--- src/rtl/interval_timer_if.sv ---
// Purpose : groups the light-FSM / divider / reprogram signals of the
//           interval timer into one bundle.
// Signals : one_hz_enable  - one-cycle tick per second
//           start_timer    - one-cycle request to begin timing an interval
//           interval       - interval selector sampled with start_timer
//           prog_sync      - synchronized reprogram strobe
//           time_selector  - table entry to overwrite on prog_sync
//           time_value     - new interval value in seconds
//           expired        - one-cycle pulse when the running interval ends
//           busy           - high while an interval is counting
//           remaining      - seconds left; 0 when not counting
// Modports: master drives the requests and observes status; slave is the timer.
interface interval_timer_if;
  logic       one_hz_enable;
  logic       start_timer;
  logic [1:0] interval;
  logic       prog_sync;
  logic [1:0] time_selector;
  logic [3:0] time_value;
  logic       expired;
  logic       busy;
  logic [3:0] remaining;

  modport master (
    output one_hz_enable, start_timer, interval, prog_sync, time_selector, time_value,
    input  expired, busy, remaining
  );

  modport slave (
    input  one_hz_enable, start_timer, interval, prog_sync, time_selector, time_value,
    output expired, busy, remaining
  );
endinterface

--- src/rtl/interval_timer.sv ---
// Purpose : programmable seconds timer for a traffic-light controller. A
//           4-entry table holds the green/extended/yellow/walk intervals;
//           start_timer snapshots the selected entry into a down-counter that
//           steps on each one_hz_enable tick and pulses expired at the end.
// Ports   : clk   - system clock, rising edge
//           reset - synchronous, active-low
//           tif   - interval_timer_if.slave (requests, reprogram, status)
module interval_timer #(
  parameter logic [3:0] T_BASE = 4'd6,
  parameter logic [3:0] T_EXT  = 4'd3,
  parameter logic [3:0] T_YEL  = 4'd2,
  parameter logic [3:0] T_WALK = 4'd3
) (
  input  logic             clk,
  input  logic             reset,
  interval_timer_if.slave  tif
);

  localparam int unsigned CNT_W   = 4;
  localparam int unsigned N_ENTRY = 4;

  typedef enum logic [1:0] {
    IDLE   = 2'b00,
    RUN    = 2'b01,
    EXPIRE = 2'b10
  } state_t;

  state_t             state;
  state_t             state_next;
  logic [CNT_W-1:0]   count;
  logic [CNT_W-1:0]   count_next;
  logic [CNT_W-1:0]   tbl [N_ENTRY];
  logic [CNT_W-1:0]   load_val;
  logic [CNT_W-1:0]   wr_val;
  logic               expired_q;
  logic               busy_q;
  logic [CNT_W-1:0]   remaining_q;

  // Table read uses the registered contents, so a same-cycle write to the
  // selected entry only affects later starts.
  assign load_val = tbl[tif.interval];

  // A zero interval would never expire; store it as one second.
  assign wr_val = (tif.time_value == '0) ? CNT_W'(1) : tif.time_value;

  // Next-state and counter logic. A start always wins over a coincident tick,
  // which also makes the load cycle ignore one_hz_enable.
  always_comb begin
    state_next = state;
    count_next = count;
    case (state)
      IDLE: begin
        if (tif.start_timer) begin
          state_next = RUN;
          count_next = load_val;
        end
      end
      RUN: begin
        if (tif.start_timer) begin
          count_next = load_val;
        end else if (tif.one_hz_enable) begin
          if (count <= CNT_W'(1)) begin
            state_next = EXPIRE;
            count_next = '0;
          end else begin
            count_next = count - CNT_W'(1);
          end
        end
      end
      EXPIRE: begin
        if (tif.start_timer) begin
          state_next = RUN;
          count_next = load_val;
        end else begin
          state_next = IDLE;
          count_next = '0;
        end
      end
      default: begin
        state_next = IDLE;
        count_next = '0;
      end
    endcase
  end

  // State, counter and table registers; outputs are registered from the
  // next state so they line up exactly with the state they describe.
  always_ff @(posedge clk) begin
    if (!reset) begin
      state       <= IDLE;
      count       <= '0;
      expired_q   <= 1'b0;
      busy_q      <= 1'b0;
      remaining_q <= '0;
      tbl[0]      <= T_BASE;
      tbl[1]      <= T_EXT;
      tbl[2]      <= T_YEL;
      tbl[3]      <= T_WALK;
    end else begin
      state       <= state_next;
      count       <= count_next;
      expired_q   <= (state_next == EXPIRE);
      busy_q      <= (state_next == RUN);
      remaining_q <= (state_next == RUN) ? count_next : '0;
      if (tif.prog_sync) begin
        tbl[tif.time_selector] <= wr_val;
      end
    end
  end

  assign tif.expired   = expired_q;
  assign tif.busy      = busy_q;
  assign tif.remaining = remaining_q;

endmodule
--- src/flat_wrapper.sv ---
// flat-port wrapper written by rule: the top's interface ports become plain ports
module interval_timer_flat 
#(
  parameter logic [3:0] T_BASE = 4'd6,
  parameter logic [3:0] T_EXT  = 4'd3,
  parameter logic [3:0] T_YEL  = 4'd2,
  parameter logic [3:0] T_WALK = 4'd3
)
  (clk, reset, tif_one_hz_enable, tif_start_timer, tif_interval, tif_prog_sync, tif_time_selector, tif_time_value, tif_expired, tif_busy, tif_remaining);
  interval_timer_if tif_i ();
  input  logic clk;
  input  logic reset;
  input wire logic [$bits(tif_i.one_hz_enable)-1:0] tif_one_hz_enable;
  input wire logic [$bits(tif_i.start_timer)-1:0] tif_start_timer;
  input wire logic [$bits(tif_i.interval)-1:0] tif_interval;
  input wire logic [$bits(tif_i.prog_sync)-1:0] tif_prog_sync;
  input wire logic [$bits(tif_i.time_selector)-1:0] tif_time_selector;
  input wire logic [$bits(tif_i.time_value)-1:0] tif_time_value;
  output wire logic [$bits(tif_i.expired)-1:0] tif_expired;
  output wire logic [$bits(tif_i.busy)-1:0] tif_busy;
  output wire logic [$bits(tif_i.remaining)-1:0] tif_remaining;
  assign tif_i.one_hz_enable = tif_one_hz_enable;
  assign tif_i.start_timer = tif_start_timer;
  assign tif_i.interval = tif_interval;
  assign tif_i.prog_sync = tif_prog_sync;
  assign tif_i.time_selector = tif_time_selector;
  assign tif_i.time_value = tif_time_value;
  assign tif_expired = tif_i.expired;
  assign tif_busy = tif_i.busy;
  assign tif_remaining = tif_i.remaining;
  interval_timer #(.T_BASE(T_BASE), .T_EXT(T_EXT), .T_YEL(T_YEL), .T_WALK(T_WALK)) u_core (.clk(clk), .reset(reset), .tif(tif_i));
endmodule
--- config.mk ---
export PLATFORM = asap7
export DESIGN_NAME = interval_timer_flat
export DESIGN_NICKNAME = d
export VERILOG_FILES = /design/src/rtl/interval_timer_if.sv /design/src/rtl/interval_timer.sv /design/src/flat_wrapper.sv
export SDC_FILE = /design/constraint.sdc
export NUM_CORES = 1
export LEC_CHECK = 0
export ABC_AREA = 0
export BUFFER_PORTS_ARGS = -buffer_cell BUFx4_ASAP7_75t_R
export CAP_MARGIN = 20
export CORE_MARGIN = 2.5
export CORE_UTILIZATION = 45
export CORNER = TC
export CTS_BUF_LIST = BUFx16f_ASAP7_75t_R
export DETAILED_ROUTE_END_ITERATION = 8
export PLACE_DENSITY = 0.66
export SLEW_MARGIN = 20
export SYNTH_ARGS = -nofsm -noshare
export SYNTH_HDL_FRONTEND = slang
export SYNTH_SLANG_ARGS = --single-unit
export TNS_END_PERCENT = 100
--- constraint.sdc ---
# times in ps, capacitances in fF
create_clock -name clk -period 366 [get_ports clk]
set_input_delay 36.6 -clock clk [delete_from_list [all_inputs] [get_ports clk]]
set_output_delay 36.6 -clock clk [all_outputs]
set_load 1 [all_outputs]
==> flow_metrics.py, run 1 <==
metrics = {
    "global_routing": {
        "grt_max_degree": 28,
        "grt_pass1_vias": 1290,
        "grt_usage": 0.03292,
        "grt_remaining_overflow": 0,
        "grt_pass1_wl_um": 591,
    },
    "synth": {
        "synth_nets": 171,
        "synth_top_area_frac": 0.3647,
        "ys.flop_type": "DFFHQNx1",
        "ys_top_cells_by_count": "26 x DFFHQNx1, 25 x INVx1, 14 x NAND2x1, 14 x OA211x2, 11 x AND3x1",
        "post-synth-top-count-cell": "DFFHQNx1",
        "synth_top_area_cell": "DFFHQNx1",
        "synth_cells": 158,
        "ys_types": 26,
        "synth-seq-area-share": 0.3647,
        "synthesis.area_um2": 20.79,
        "async_flop_share": 0,
        "ys_ff_latch": 26,
        "netlist_top_cells_area": "DFFHQNx1 36%, OA31x2 9.5%, OA211x2 7.9%, NAND2x1 5.9%, INVx1 5.3%",
        "yosysWarnings": 1,
        "synth.avg_cell_area_um2": 0.1316,
    },
    "setup_path": {
        "r2r_start": "u_core.state[0]",
        "worst_r2r_path_depth": 4,
        "critPathKind": "flop to flop",
        "startpoint_type": "flop",
        "worstPathRequired_ps": 391,
        "critPathMaxFanout": 9,
        "endpoint_kind": "flop",
        "r2r-end": "u_core.tif.remaining[2]",
        "regToRegSetupSlack_ps": 150,
        "cp.arrival_ps": 241,
    },
    "timing": {
        "finalCritPeriodShare": 0.5895,
        "rsz0062_at_grt": "false",
        "fmax_ghz": 4.635,
        "setup_tns_ps": 0,
        "slew_viol_final": 0,
        "setup_viol": 0,
        "slew_headroom": 0.7569,
        "hold_viol": 0,
        "worst_pin_slew_ps": 77.80,
        "finalClockSkew_ps": 1.750,
        "whs_ps": 33.55,
        "period_needed_ps": 215.8,
    },
    "die": {
        "row_count": 24,
        "ios": 19,
        "die-width_um": 11.80,
        "core-area_um2": 43.74,
        "fp.dieH_um": 11.80,
        "die-area_um2": 139.2,
        "start_util": 0.4753,
    },
    "clock_tree": {
        "htree_levels": 1,
        "tritoncts": "built",
        "insertion_delay_ps": 37,
        "cts_root_buffer": "BUFx16f",
        "cts_buffers": 3,
        "ctsHoldBuffers": 0,
        "cts_max_path_buffers": 2,
        "postCtsSetupRepairBufs": 0,
        "cts.clk_slew.worst_paths_ps": 12,
        "cts_sinks": 26,
        "cts_resized": 0,
    },
    "pwr": {
        "sequentialPowerShare": 0.434,
        "p_comb_frac": 0.166,
        "p_switching_uw": 50.26,
        "ir_drop_mv": 2.402,
        "p_leak_uw": 0.02075,
        "p_per_area_nw_per_um2": 9024,
        "p_clk_frac": 0.400,
        "p_sw_frac": 0.2301,
        "internal_power_uw": 168.1,
    },
    "route": {
        "dr.first_iter.drc_count": 52,
        "wirelength_um": 361,
        "wl_m4_um": 36,
        "dr.pass1.iters": 2,
        "wl_m2_um": 138,
        "routedWlPerCell_um": 1.641,
        "via_per_inst": 6.077,
        "route.m3.wl_um": 173,
        "final_antenna_net_count": 0,
        "drcViolationCount": 0,
        "num_vias": 1337,
    },
    "final_layout": {
        "syn2layout_area_growth_pct": 16.41,
        "diodes": 0,
        "nets": 186,
        "drive_gt1_frac": 0.3721,
    },
    "hold_path": {
        "holdPathStages": 2,
        "hold-path-endpoint": "u_core.tbl[2][2]",
        "hp-class": "input pin to flop",
        "min_from": "tif_time_value[2]",
    },
    "run": {
        "cap_violations": 0,
    },
    "placement": {
        "portBuffers": 18,
        "gp_congestion": 0.5320,
        "dp_hpwl_um": 294.8,
    },
    "status": {
        "outcome": "completed",
    },
}
-- stage by stage --
step | util | power (uW) | cells | area (um^2) | setup slack, ps
2_1_floorplan | - | 125.5 | 158 | 20.79 | 156.0
3_3_place_gp | 0.5300 | 132.7 | 216 | 23.18 | 144.1
3_5_place_dp | 0.5300 | 133.3 | 216 | 23.18 | 140.1
4_1_cts | 0.5533 | 219.8 | 220 | 24.20 | 150.4
5_1_grt | 0.5533 | 224.0 | 220 | 24.20 | 144.8
6_report | 0.5533 | 218.4 | 220 | 24.20 | 150.2
-- critical path, stage by stage, from the launching register on --
cell,delay (ps)
DFFHQNx1,79
XOR2x2,47
AND2x2,23
OA21x2,25
OA31x2,29
-- worst max path at each step --
stage,from,to,cells after the start
final,u_core.state[0],u_core.tif.remaining[2],4
after global routing,u_core.count[1],u_core.tif.remaining[0],4
after CTS,u_core.count[1],u_core.tif.remaining[0],4
after detailed placement,reset,u_core.tbl[0][1],5
after global placement,reset,u_core.tbl[0][2],5
after floorplan,u_core.count[1],u_core.count[0],4
-- kinds of logic (layout without fill, tap and decap cells) --
group                  Yosys count  after routing  share of synthesized area
flip-flops                      26             26                     0.3647
AO/OA/AOI/OAI                   45             45                     0.2854
XOR/XNOR                         3              3                    0.02314
AND/OR/NAND/NOR                 48             48                     0.2251
buffers and inverters           36             50                     0.1017
-- placed cells by master (no fill, tap or decap), types with 6 or more instances in the layout --
cell type  Yosys  layout
AO21x1         8       8
AND3x1        11      11
OA31x2         9       9
OA211x2       14      14
INVx1         25      25
DFFHQNx1      26      26
BUFx4          0      18
OA21x2         8       8
NAND2x1       14      14
OR3x1          6       6
-- layer usage --
metal  vias to the layer above  share of wire  track usage
M6                           0              0            0
M4                           7           0.10      0.01938
M2                         718           0.38      0.06430
M7                           -              0            0
M1                         572              -            -
M3                          40           0.48      0.06360
M5                           0          0.030      0.01359
-- power by group through the flow --
| stage | Sequential, uW | Combinational [uW] | Clock, uW |
|---|---|---|---|
| after global routing | 95.0 | 38.1 | 90.8 |
| final | 94.7 | 36.3 | 87.4 |
| after global placement | 96.8 | 36.0 | 0 |
| after CTS | 94.8 | 36.6 | 88.5 |
| after detailed placement | 96.8 | 36.5 | 0 |
| after floorplan | 95.8 | 29.7 | 0 |
-- flip-flops by register name (all words and copies together) (netlist names) --
register / flops
u_core.tbl: 16
u_core.count: 4
u_core.tif.remaining: 4
u_core.state: 1
u_core.tif.expired: 1
-- final cells by class --
cell class	instances	area [um^2]
clock inverter	1	0.05832
timing repair buffer	18	1.837
tap	48	1.400
multi-input combinational	96	11.10
fill	243	19.54
inverter	28	1.268
sequential	26	7.582
clock buffer	3	0.9623
No activity file was read; power rests on OpenSTA's default activity.
==> run 2: changes to the inputs <==
--- a/config.mk
+++ b/config.mk
@@ -5,7 +5,7 @@
 export SDC_FILE = /design/constraint.sdc
 export NUM_CORES = 1
 export LEC_CHECK = 0
-export ABC_AREA = 0
+export ABC_AREA = 1
 export BUFFER_PORTS_ARGS = -buffer_cell BUFx4_ASAP7_75t_R
 export CAP_MARGIN = 20
 export CORE_MARGIN = 2.5
@@ -13,7 +13,7 @@
 export CORNER = TC
 export CTS_BUF_LIST = BUFx16f_ASAP7_75t_R
 export DETAILED_ROUTE_END_ITERATION = 8
-export PLACE_DENSITY = 0.66
+export PLACE_DENSITY = 0.68
 export SLEW_MARGIN = 20
 export SYNTH_ARGS = -nofsm -noshare
 export SYNTH_HDL_FRONTEND = slang
==> constraint.sdc (replaced) <==
# times in ps, capacitances in fF
create_clock -name clk -period 170 [get_ports clk]
set_input_delay 17 -clock clk [delete_from_list [all_inputs] [get_ports clk]]
set_output_delay 17 -clock clk [all_outputs]
set_load 1 [all_outputs]
==> flow_metrics.py, run 2 <==
metrics = {
    "run": {
        "cap_violations": 0,
    },
    "timing": {
        "slew_headroom": 0.8361,
        "finalClockSkew_ps": 1.752,
        "fmax_ghz": 5.362,
        "slew_viol_final": 0,
        "setup_viol": 11,
        "finalCritPeriodShare": 1.097,
        "hold_viol": 0,
        "worst_pin_slew_ps": 52.44,
        "whs_ps": 14.61,
        "setup_slack_ps": -16.48,
        "rsz0062_at_grt": "true",
        "period_needed_ps": 186.5,
    },
    "synth": {
        "netlist_top_cells_area": "DFFHQNx1 35%, NOR2x1 8.1%, OAI21x1 8.1%, AOI21x1 7.5%, INVx1 6.5%",
        "ys_types": 30,
        "synth_top_area_cell": "DFFHQNx1",
        "yosysWarnings": 1,
        "synth_nets": 187,
        "synth.avg_cell_area_um2": 0.1246,
        "ys_top_cells_by_count": "32 x INVx1, 26 x DFFHQNx1, 20 x NOR2x1",
        "ys.flop_type": "DFFHQNx1",
        "synth-seq-area-share": 0.3497,
        "synthesis.area_um2": 21.68,
        "async_flop_share": 0,
        "synth_cells": 174,
        "post-synth-top-count-cell": "INVx1",
        "synth_top_area_frac": 0.3497,
        "ys_ff_latch": 26,
    },
    "die": {
        "die-area_um2": 142.6,
        "fp.dieH_um": 11.94,
        "ios": 19,
        "row_count": 24,
        "die-width_um": 11.94,
        "start_util": 0.4878,
        "core-area_um2": 44.44,
    },
    "final_layout": {
        "syn2layout_area_growth_pct": 29.93,
        "final_common_cell": "INVx1",
        "drive_gt1_frac": 0.3973,
        "fin_area_um2": 28.17,
        "nets": 233,
        "n_fill_cell": 233,
        "diodes": 0,
        "regMostFlops": "u_core.tbl",
        "largest_reg_flops": 16,
        "fin_util": 0.6339,
        "layout_common_cells": "29 x INVx1, 26 x DFFHQNx1, 25 x BUFx3, 20 x NOR2x1, 16 x BUFx4",
    },
    "clock_tree": {
        "htree_levels": 1,
        "insertion_delay_ps": 37,
        "cts.clk_slew.worst_paths_ps": 12,
        "ctsHoldBuffers": 0,
        "cts_max_path_buffers": 2,
        "cts_sinks": 26,
        "cts_root_buffer": "BUFx16f",
        "cts_buffers": 3,
        "tritoncts": "built",
    },
    "route": {
        "dr.first_iter.drc_count": 19,
        "routedWlPerCell_um": 1.558,
        "wirelength_um": 416,
        "via_per_inst": 5.625,
        "drcViolationCount": 0,
        "num_vias": 1502,
        "dr.pass1.iters": 2,
        "final_antenna_net_count": 0,
    },
    "setup_path": {
        "crit_buf_inv": 0,
        "critPathKind": "flop to flop",
        "startpoint_type": "flop",
        "regToRegSetupSlack_ps": -16,
        "cp_cell_sequence": "NAND2x1 -> NOR2x1 -> NOR2x1 -> AND2x2 -> AOI21x1 -> AOI21x1",
        "r2r_start": "u_core.count[1]",
        "critPathMaxFanout": 4,
        "cpPeakStageDelay_ps": 62,
        "worstPathRequired_ps": 196,
        "crit_path_top_delay_cell": "DFFHQNx1",
        "worst_r2r_path_depth": 6,
        "endpoint_kind": "flop",
        "r2r-end": "u_core.count[1]",
        "cp.arrival_ps": 213,
        "cp_top_family": "simple AND/OR/NAND/NOR gates",
    },
    "global_routing": {
        "grt_max_degree": 15,
        "grt_pass1_wl_um": 691,
        "grt_usage": 0.03789,
        "grt_pass1_vias": 1487,
        "grt_remaining_overflow": 0,
    },
    "status": {
        "outcome": "complete, but fails checks",
        "violations": "setup timing",
    },
    "hold_path": {
        "hp-class": "input pin to flop",
        "holdPathStages": 3,
        "min_from": "tif_time_value[2]",
        "hold-path-endpoint": "u_core.tbl[0][2]",
    },
    "placement": {
        "portBuffers": 18,
        "postPlaceCellArea_um2": 26.74,
        "dp_hpwl_um": 352.8,
        "preCtsSetupSlack_ps": -23.67,
        "gp_congestion": 0.5428,
    },
    "pwr": {
        "ir_drop_mv": 5.707,
        "p_leak_uw": 0.02624,
        "p_per_area_nw_per_um2": 17910,
    },
}
[run 2: cell count changes in the layout (fill, tap and decap cells not counted), moves of 5 or more]
| cell | delta |
|---|---|
| OA31x2 | -9 |
| BUFx6f | +5 |
| BUFx3 | +25 |
| OAI21x1 | +14 |
| NOR2x1 | +16 |
| AND2x2 | +6 |
| AND3x1 | -8 |
| OA211x2 | -14 |
| AOI21x1 | +10 |
| AO22x2 | +5 |
[run 2: cell families after synthesis]
family,after synthesis,share of synthesized area
AO/OA/AOI/OAI,49,0.2670
flip-flops,26,0.3497
buffers and inverters,43,0.1069
XOR/XNOR,3,0.02219
AND/OR/NAND/NOR,53,0.2542
[run 2: final cells by class]
class | instances | area [um^2] | share of cell area
clock inverters | 1 | 0.05832 | 0.002070
repair buffers | 46 | 4.549 | 0.1615
flip-flops and latches | 26 | 7.582 | 0.2692
inverters | 38 | 1.823 | 0.06470
clock buffers | 3 | 0.9623 | 0.03416
multi-input cells | 105 | 11.80 | 0.4187
well taps | 48 | 1.400 | 0.04969
[run 2: worst register-to-register path, stage by stage (launching register included)]
cell and delay, ps:
DFFHQNx1 62, NAND2x1 19, NOR2x1 19, NOR2x1 22, AND2x2 25, AOI21x1 13, AOI21x1 15
[run 2: where the power goes]
group / total, uW / leakage, uW / switching [uW] / internal, uW
sequential: 203 / 0.00575 / 6.65 / 196
combinational: 111 / 0.0189 / 57.7 / 53.2
clock: 191 / 0.00159 / 66.6 / 124
[run 2: worst max-delay path by stage]
stage | depth (start not counted) | slack [ps] | from | end
global route | 6 | -22 | u_core.count[1] | u_core.tif.remaining[1]
finish | 6 | -16 | u_core.count[1] | u_core.count[1]
CTS | 6 | -16 | u_core.count[1] | u_core.tif.remaining[1]
floorplan | 6 | -20 | u_core.count[1] | u_core.count[1]
global placement | 6 | -19 | u_core.count[2] | u_core.tif.remaining[0]
detailed placement | 6 | -24 | u_core.count[2] | u_core.tif.remaining[1]
[run 2: metrics by stage]
| step | std cells | TNS, ps | total power [uW] |
|---|---|---|---|
| finish | 267 | -124.2 | 504.5 |
| global route | 267 | -187.6 | 516.7 |
| CTS | 267 | -118.2 | 505.4 |
| detailed placement | 260 | -180.7 | 315.2 |
| global placement | 260 | -148.6 | 314.2 |
| floorplan | 174 | -166.9 | 281.9 |
[run 2: what timing repair did]
| item | 4_1_cts | 5_1_grt |
|---|---|---|
| pin swaps | 2 | 2 |
| gates resized for setup | 7 | 1 |
| gates cloned | 0 | 0 |
| setup buffers | 3 | 0 |
| setup endpoints to repair | 11 | 11 |
[run 2: per-layer routing]
layer,global-route usage,routed length [um]
M2,0.08593,178
M3,0.06868,180
M4,0.01259,27
M5,0.01782,29
M6,0,0
M7,0,0
==> run 3: changes to the inputs <==
--- a/config.mk
+++ b/config.mk
@@ -11,8 +11,9 @@
 export CORE_MARGIN = 2.5
 export CORE_UTILIZATION = 45
 export CORNER = TC
-export CTS_BUF_LIST = BUFx16f_ASAP7_75t_R
+export CTS_BUF_LIST = BUFx4_ASAP7_75t_R
 export DETAILED_ROUTE_END_ITERATION = 8
+export GPL_TIMING_DRIVEN = 0
 export PLACE_DENSITY = 0.68
 export SLEW_MARGIN = 20
 export SYNTH_ARGS = -nofsm -noshare
==> flow_metrics.py, run 3 (synthesis results as in run 2) <==
metrics = {
    "status": {
        "outcome": "complete, but fails checks",
        "violations": "hold timing, setup timing",
    },
    "timing": {
        "setup_slack_ps": -25.57,
        "worst_pin_slew_ps": 50.89,
        "period_needed_ps": 195.6,
        "setup_viol": 11,
        "whs_ps": -1.680,
        "slew_viol_final": 0,
        "hold_viol": 3,
        "slew_headroom": 0.8410,
        "fmax_ghz": 5.113,
        "rsz0062_at_grt": "true",
        "finalCritPeriodShare": 1.150,
        "finalClockSkew_ps": 1.723,
    },
    "pwr": {
        "p_clk_frac": 0.228,
        "p_per_area_nw_per_um2": 14900,
        "p_leak_uw": 0.02331,
        "p_sw_frac": 0.3030,
        "p_switching_uw": 119.8,
        "internal_power_uw": 275.7,
        "p_comb_frac": 0.267,
        "sequentialPowerShare": 0.505,
        "ir_drop_mv": 3.822,
    },
    "setup_path": {
        "worst_r2r_path_depth": 6,
        "worstPathRequired_ps": 215,
        "critPathKind": "flop to flop",
        "regToRegSetupSlack_ps": -26,
        "endpoint_kind": "flop",
        "r2r_start": "u_core.count[1]",
        "crit_start": "u_core.count[1]",
        "startpoint_type": "flop",
        "critPathMaxFanout": 5,
        "r2r-end": "u_core.tif.remaining[1]",
        "cp.arrival_ps": 241,
    },
    "die": {
        "core-area_um2": 44.44,
        "row_count": 24,
        "die-width_um": 11.94,
        "fp.dieH_um": 11.94,
        "ios": 19,
        "die-area_um2": 142.6,
        "start_util": 0.4878,
    },
    "final_layout": {
        "layout_common_cells": "30 x INVx1, 26 x DFFHQNx1, 20 x NOR2x1, 16 x BUFx4, 15 x OAI21x1",
        "drive_gt1_frac": 0.3667,
        "largest_reg_flops": 16,
        "syn2layout_area_growth_pct": 22.40,
        "final_common_cell": "INVx1",
        "fin_util": 0.5971,
        "final_cells": 258,
        "regMostFlops": "u_core.tbl",
        "seq_area_um2": 7.582,
        "n_fill_cell": 236,
        "multiInputGateArea_um2": 11.84,
        "fin_area_um2": 26.54,
        "nets": 224,
        "diodes": 0,
    },
    "route": {
        "routedWlPerCell_um": 1.519,
        "dr.pass1.iters": 2,
        "num_vias": 1467,
        "via_per_inst": 5.686,
        "drcViolationCount": 0,
        "final_antenna_net_count": 0,
        "wirelength_um": 392,
        "dr.first_iter.drc_count": 31,
    },
    "global_routing": {
        "grt_pass1_vias": 1385,
        "grt_usage": 0.03474,
        "grt_remaining_overflow": 0,
        "grt_max_degree": 15,
        "grt_pass1_wl_um": 632,
    },
    "clock_tree": {
        "cts_buffers": 3,
        "ctsHoldBuffers": 8,
        "cts_root_buffer": "BUFx4",
        "cts.clk_slew.worst_paths_ps": 29,
        "htree_levels": 1,
        "cts_sinks": 26,
        "cts_max_path_buffers": 2,
        "tritoncts": "built",
        "insertion_delay_ps": 54,
    },
    "hold_path": {
        "min_from": "tif_start_timer",
        "hp-class": "input pin to flop",
        "holdPathStages": 5,
        "hold-path-endpoint": "u_core.count[2]",
    },
    "run": {
        "cap_violations": 0,
    },
    "placement": {
        "placed_cells": 237,
        "portBuffers": 15,
        "postPlaceCellArea_um2": 24.61,
        "gp_congestion": 0.5290,
        "dp_hpwl_um": 315.4,
    },
}
## run 3: power groups by stage
stage	combinational [uW]	sequential, uW	clock [uW]
4_1_cts	104	200	90.5
3_5_place_dp	92.2	209	0
5_1_grt	111	200	95.4
3_3_place_gp	91.4	209	0
6_report	105	200	90.2
2_1_floorplan	73.9	208	0
## run 3: final cells by class
type | count | share of cell area
Timing Repair Buffer | 32 | 0.1126
Buffer | 5 | 0.02088
Clock inverter | 1 | 0.002198
Inverter | 38 | 0.06813
Clock buffer | 3 | 0.01154
Multi-Input combinational cell | 105 | 0.4462
Sequential cell | 26 | 0.2857
Tap cell | 48 | 0.05275
## run 3: how the worst max path moves through the flow
stage          cells after the start                 endpoint
2_1_floorplan                      6          u_core.count[1]
3_5_place_dp                       6  u_core.tif.remaining[1]
5_1_grt                            6  u_core.tif.remaining[1]
3_3_place_gp                       6  u_core.tif.remaining[1]
6_report                           6  u_core.tif.remaining[1]
4_1_cts                            6  u_core.tif.remaining[1]
## run 3: stage by stage
| stage | power [uW] | worst slack, ps | setup TNS (ps) |
|---|---|---|---|
| after floorplan | 281.9 | -20.12 | -166.9 |
| after global placement | 300.2 | -30.21 | -249.8 |
| after detailed placement | 301.1 | -31.58 | -260.7 |
| after CTS | 394.6 | -25.87 | -203.9 |
| after global routing | 406.3 | -32.04 | -269.2 |
| final | 395.5 | -25.57 | -197.0 |
## run 3: repair_timing
action | in CTS | in global routing
endpoints found under the hold margin | 17 | 3
resized for setup | 8 | 0
setup endpoints to repair | 11 | 11
setup buffers | 6 | 3
pin swaps | 1 | 3
## run 3: layer usage
layer  global-route usage  wire length, um  up-vias
M1                      -                -      623
M2                0.07857              167      784
M3                0.06173              171       41
M4               0.009728               20       19
M5                0.02016               32        0
M6                      0                0        0
M7                      0                0        -
## run 3: worst max-delay path, stage by stage (launching register included)
cell and delay, ps:
DFFHQNx1 71, NAND2x1 22, NOR2x1 20, NOR2x1 21
AND2x2 24, AOI21x1 13, AOI21x1 15
